--- config.mk ---
export PLATFORM = ihp-sg13g2
export DESIGN_NAME = prog_loader
export DESIGN_NICKNAME = d
export VERILOG_FILES = /design/src/rtl/rgp16_pkg.sv /design/src/rtl/byte_pack.sv /design/src/rtl/prog_loader.sv
export SDC_FILE = /design/constraint.sdc
export NUM_CORES = 1
export LEC_CHECK = 0
export BUFFER_PORTS_ARGS = -buffer_cell sg13g2_buf_2
export CORE_UTILIZATION = 55
export CTS_CLUSTER_DIAMETER = 60
export CTS_CLUSTER_SIZE = 4
export DETAILED_ROUTE_END_ITERATION = 6
export PLACE_DENSITY = 0.82
export SKIP_LAST_GASP = 1
export SYNTH_ARGS = -nofsm -noshare
export SYNTH_HDL_FRONTEND = slang
export SYNTH_SLANG_ARGS = --single-unit
--- constraint.sdc ---
create_clock -name clk -period 1.5 [get_ports clk]
set_input_delay 0.15 -clock clk [delete_from_list [all_inputs] [get_ports clk]]
set_output_delay 0.15 -clock clk [all_outputs]
set_load 0.01 [all_outputs]
--- src/rtl/rgp16_pkg.sv ---
// rtl/rgp16_pkg.sv - shared loader constants: FSM encoding, long-instruction flag bit, default address limit
package rgp16_pkg;

  localparam logic [2:0] ST_IDLE   = 3'd0;
  localparam logic [2:0] ST_OP_HI  = 3'd1;
  localparam logic [2:0] ST_OP_LO  = 3'd2;
  localparam logic [2:0] ST_IMM_HI = 3'd3;
  localparam logic [2:0] ST_IMM_LO = 3'd4;
  localparam logic [2:0] ST_FIN    = 3'd5;

  localparam int          LONG_INSTR_BIT   = 15;
  localparam logic [15:0] DEFAULT_MAX_ADDR = 16'h03FF;

endpackage

--- src/rtl/byte_pack.sv ---
// rtl/byte_pack.sv - holds the high byte of a word and presents {high, current} as the assembled word
module byte_pack (
  input  logic        clk,
  input  logic        rst_n,
  input  logic        hi_we,
  input  logic [7:0]  byte_in,
  output logic [15:0] word
);

  logic [7:0] hi_byte;

  always_ff @(posedge clk or negedge rst_n) begin
    if (!rst_n) begin
      hi_byte <= 8'h00;
    end else if (hi_we) begin
      hi_byte <= byte_in;
    end
  end

  assign word = {hi_byte, byte_in};

endmodule

--- src/rtl/prog_loader.sv ---
// rtl/prog_loader.sv - byte-stream program loader writing 16-bit words into instruction memory
// Optional csum output enabled by LOADER_CHECKSUM_EN.
module prog_loader
  import rgp16_pkg::*;
#(
  parameter logic [15:0] MAX_ADDR = DEFAULT_MAX_ADDR
) (
  input  logic        clk,
  input  logic        rst_n,
  input  logic        start,
  input  logic [15:0] base_addr,
  input  logic [7:0]  byte_in,
  input  logic        byte_valid,
  input  logic        byte_last,
  output logic        byte_ready,
  output logic [15:0] mem_addr,
  output logic [15:0] mem_data,
  output logic        mem_we,
  output logic        busy,
  output logic        done,
  output logic        err,
  output logic [15:0] instr_count
`ifdef LOADER_CHECKSUM_EN
  ,
  output logic [15:0] csum
`endif
);

  logic [2:0]  state;
  logic [16:0] addr;
  logic [15:0] word;
  logic        accept;
  logic        hi_phase;
  logic        addr_ovf;

  assign byte_ready = (state == ST_OP_HI) || (state == ST_OP_LO) ||
                      (state == ST_IMM_HI) || (state == ST_IMM_LO);
  assign busy       = (state != ST_IDLE);
  assign accept     = byte_valid && byte_ready;
  assign hi_phase   = (state == ST_OP_HI) || (state == ST_IMM_HI);
  // 17-bit address so the limit check can never be defeated by a wrap past 16'hFFFF
  assign addr_ovf   = addr > {1'b0, MAX_ADDR};

  byte_pack u_pack (
    .clk     (clk),
    .rst_n   (rst_n),
    .hi_we   (accept && hi_phase),
    .byte_in (byte_in),
    .word    (word)
  );

  always_ff @(posedge clk or negedge rst_n) begin
    if (!rst_n) begin
      state       <= ST_IDLE;
      addr        <= 17'd0;
      mem_addr    <= 16'h0000;
      mem_data    <= 16'h0000;
      mem_we      <= 1'b0;
      done        <= 1'b0;
      err         <= 1'b0;
      instr_count <= 16'h0000;
    end else begin
      mem_we <= 1'b0;
      done   <= 1'b0;
      case (state)
        ST_IDLE: begin
          if (start) begin
            state       <= ST_OP_HI;
            addr        <= {1'b0, base_addr};
            err         <= 1'b0;
            instr_count <= 16'h0000;
          end
        end
        ST_OP_HI, ST_IMM_HI: begin
          if (accept) begin
            if (byte_last) begin
              err   <= 1'b1;
              state <= ST_FIN;
            end else begin
              state <= (state == ST_OP_HI) ? ST_OP_LO : ST_IMM_LO;
            end
          end
        end
        ST_OP_LO, ST_IMM_LO: begin
          if (accept) begin
            if (addr_ovf) begin
              err   <= 1'b1;
              state <= ST_FIN;
            end else begin
              mem_we   <= 1'b1;
              mem_addr <= addr[15:0];
              mem_data <= word;
              addr     <= addr + 17'd1;
              if ((state == ST_OP_LO) && word[LONG_INSTR_BIT]) begin
                if (byte_last) begin
                  err   <= 1'b1;
                  state <= ST_FIN;
                end else begin
                  state <= ST_IMM_HI;
                end
              end else begin
                instr_count <= instr_count + 16'd1;
                state       <= byte_last ? ST_FIN : ST_OP_HI;
              end
            end
          end
        end
        ST_FIN: begin
          done  <= 1'b1;
          state <= ST_IDLE;
        end
        default: state <= ST_IDLE;
      endcase
    end
  end

`ifdef LOADER_CHECKSUM_EN
  always_ff @(posedge clk or negedge rst_n) begin
    if (!rst_n) begin
      csum <= 16'h0000;
    end else if ((state == ST_IDLE) && start) begin
      csum <= 16'h0000;
    end else if (accept && !hi_phase && !addr_ovf) begin
      csum <= csum + word;
    end
  end
`endif

endmodule

==> flow_metrics.env <==
export IMPL_grt_max_degree=17
export IMPL_die_y_um=146
export IMPL_outcome="complete, but fails checks"
export IMPL_post_dp_cell_area_um2=7720
export IMPL_drv_fanout=1
export IMPL_crit_path_start_kind="register"
export IMPL_grt_pass1_wl_mm=20.3
export IMPL_avgSynthCellArea_um2=18.9
export IMPL_worstMarginPinSlew_ps=375
export IMPL_min_path_cells=2
export IMPL_wl_metal3_mm=5.93
export IMPL_cp_end_kind="register"
export IMPL_first_global_vias=3164
export IMPL_power_density_nw_per_um2=850
export IMPL_gr_usage_all_layers=0.0832
export IMPL_netlist_instances=360
export IMPL_setup_viol=0
export IMPL_ys_seq_area_frac=0.568
export IMPL_worstPathMaxFanout=8
export IMPL_wl_metal2_mm=6.62
export IMPL_path_common_cell="nand4_1"
export IMPL_stdcell_area_um2=8360
export IMPL_rows=29
export IMPL_maxSlewHeadroom=0.850
export IMPL_cts_buffers=17
export IMPL_clk_pin_slew_worst_paths_ps=40
export IMPL_htreeDepth=4
export IMPL_clock_sinks=79
export IMPL_synth_common_cells="79 x dfrbpq_1, 39 x mux2_1, 32 x nand3_1, 27 x inv_1, 26 x o21ai_1"
export IMPL_cts_path_max_buffers=2
export IMPL_grt_antenna_before_repair=0
export IMPL_min_period_over_period=0.950
export IMPL_dr_wl_metal4_um=404
export IMPL_synthTopCellsByArea="dfrbpq_1 57%, mux2_1 10%, nand3_1 4.3%, o21ai_1 3.5%, and2_1 2.7%"
export IMPL_grt_busiest_layer="Metal2"
export IMPL_dp_hpwl_mm=9.95
export IMPL_rr_worst_depth=6
export IMPL_port_buffers=81
export IMPL_p_total_mw=7.11
export IMPL_rr_startpoint="state[1]$_DFFE_PN0P_"
export IMPL_gr_usage_metal4=0.00151
export IMPL_avgRoutedWirePerCell_um=25.9
export IMPL_critPathKind="register to register"
export IMPL_coreArea_um2=12200
export IMPL_fillers=560
export IMPL_worstPathRequired_ps=1710
export IMPL_critical_path_max_stage_delay_ps=250
export IMPL_root_buffer="buf_4"
export IMPL_crit_slowest_cell="dfrbpq_1"
export IMPL_hold_ws_ps=27.4
export IMPL_first_pass_iters=5
export IMPL_num_vias=3075
export IMPL_synth_fp_nets=389
export IMPL_grt_overflow=0
export IMPL_p_leak_nw=297
export IMPL_drtIter0Drc=238
export IMPL_area_growth_synth_to_final_pct=22.7
export IMPL_start_util=0.561
export IMPL_place_gp_congestion=0.494
export IMPL_drc=0
export IMPL_use_metal3=0.134
export IMPL_diodes=0
export IMPL_drv_cap=0
export IMPL_cts_tree="done"
export IMPL_io_pins=82
export IMPL_min_to="u_pack.hi_byte[1]$_DFFE_PN0P_"
export IMPL_finClkSkew_ps=5.64
export IMPL_grt_use_metal2=0.206
export IMPL_reg2reg_setup_slack_ps=70
export IMPL_synth_seq_cells=79
export IMPL_synth_top_area_frac=0.568
export IMPL_hold_path_class="input port to register"
export IMPL_final_nets=533
export IMPL_post_place_ws_ps=68.7
export IMPL_viasPerCell=6.11
export IMPL_taps=0
export IMPL_violations="max-fanout violations"
export IMPL_antenna_left=0
export IMPL_synth_most_common_cell="dfrbpq_1"
export IMPL_synth_largest_area_cell="dfrbpq_1"
export IMPL_hold_viol=0
export IMPL_die_area_um2=21400
export IMPL_fin_crit_ps=1430
export IMPL_fin_ws_ps=74.6
export IMPL_synth_top_flop_cell="dfrbpq_1"
export IMPL_peakVddDrop_mv=25.1
export IMPL_wl_mm=13.0
export IMPL_regToRegEndpoint="instr_count[14]$_DFFE_PN0P_"
export IMPL_arrival_ps=1630
export IMPL_die_width_um=146
export IMPL_synth_cell_types=30
export IMPL_path_cells="xor2_1 -> nand4_1 -> a22oi_1 -> buf_2 -> nand4_1 -> mux2_1"
export IMPL_post_route_cells_drive_above_1_share=0.223
export IMPL_slew_violations=0
export IMPL_insertion_delay_ps=330
export IMPL_hold_start="byte_in[1]"
export IMPL_yosysWarnings=1
export IMPL_fmax_mhz=702
export IMPL_synth_area_um2=6820
worst max path at each step:
stage                     slack, ps                        from                          end  depth (start not counted)
after floorplan                 320  instr_count[1]$_DFFE_PN0P_  instr_count[14]$_DFFE_PN0P_                          5
after global placement          130        addr[13]$_DFFE_PN0P_  instr_count[11]$_DFFE_PN0P_                          7
after detailed placement         70        addr[13]$_DFFE_PN0P_  instr_count[15]$_DFFE_PN0P_                          7
after CTS                        50        addr[13]$_DFFE_PN0P_  instr_count[10]$_DFFE_PN0P_                          7
after global routing             -5        state[1]$_DFFE_PN0P_          addr[6]$_DFFE_PN0P_                          7
final                            70        state[1]$_DFFE_PN0P_  instr_count[14]$_DFFE_PN0P_                          6
metal layers:
layer   vias up  part of all wire
Metal2     1389              0.51
Metal5        -            0.0040
Metal1     1602                 -
Metal4        6             0.031
Metal3       78              0.46
registers in the layout (all words and copies together) (netlist names):
register	flops
state	3
mem_we	1
err	1
mem_addr	16
mem_data	16
done	1
addr	17
instr_count	16
u_pack.hi_byte	8
layout by cell type (no fill, tap or decap), types with 14 or more instances in the layout:
cell type	synthesis	routed
buf_2	4	88
dfrbpq_1	79	79
mux2_1	39	39
buf_1	8	38
nand3_1	32	32
inv_1	27	28
o21ai_1	26	26
nand2_1	22	22
and2_1	20	20
a21oi_1	18	18
buf_8	2	16
nor2_1	15	15
a21o_1	14	14
dlygate4sd3_1	0	14
worst max-delay path: cells and delay by family, from the launching register on:
family | cells | cell delay, ps
compound gates | 1 | 170
buf+inv | 1 | 160
mux | 1 | 170
xor+xnor | 1 | 200
flops | 1 | 250
simple gates | 2 | 350
logic make-up (layout without fill, tap and decap cells):
family                    Yosys count  in the layout  synth area share
AOI/OAI and AO/OA                  66             66            0.0995
and+or+nand+nor                   127            127             0.171
muxes                              39             39             0.104
xor gates and xnor gates            2              2           0.00426
buffers and inverters              47            190            0.0540
DFF                                79             79             0.568
area by class of cell:
cell class / count / area (um^2) / area share
clock buffers: 17 / 392 / 0.0469
multi-input cells: 234 / 2580 / 0.308
repair buffers: 144 / 1360 / 0.163
flip-flops and latches: 79 / 3870 / 0.463
clock inverters: 1 / 5.44 / 0.000651
inverters: 28 / 154 / 0.0184
metrics by stage:
stage	std cells	TNS, ps	util
6_report	503	0	0.688
5_1_grt	503	-5.36	0.688
4_1_cts	497	0	0.680
3_5_place_dp	470	0	0.635
3_3_place_gp	470	0	0.635
2_1_floorplan	360	0	-
what timing repair did:
action / in CTS / in global routing
hold endpoints to repair: 9 / 5
setup buffers: 0 / 1
gates resized for setup: 0 / 2
hold buffers: 9 / 5
endpoints found under the setup margin: 0 / 6
power by group:
| group | total [mW] | switching, mW | internal (mW) |
|---|---|---|---|
| clock network | 1.33 | 0.526 | 0.804 |
| logic | 1.76 | 0.917 | 0.842 |
| registers | 4.02 | 0.281 | 3.74 |
Power figures use the tool's default switching activity.
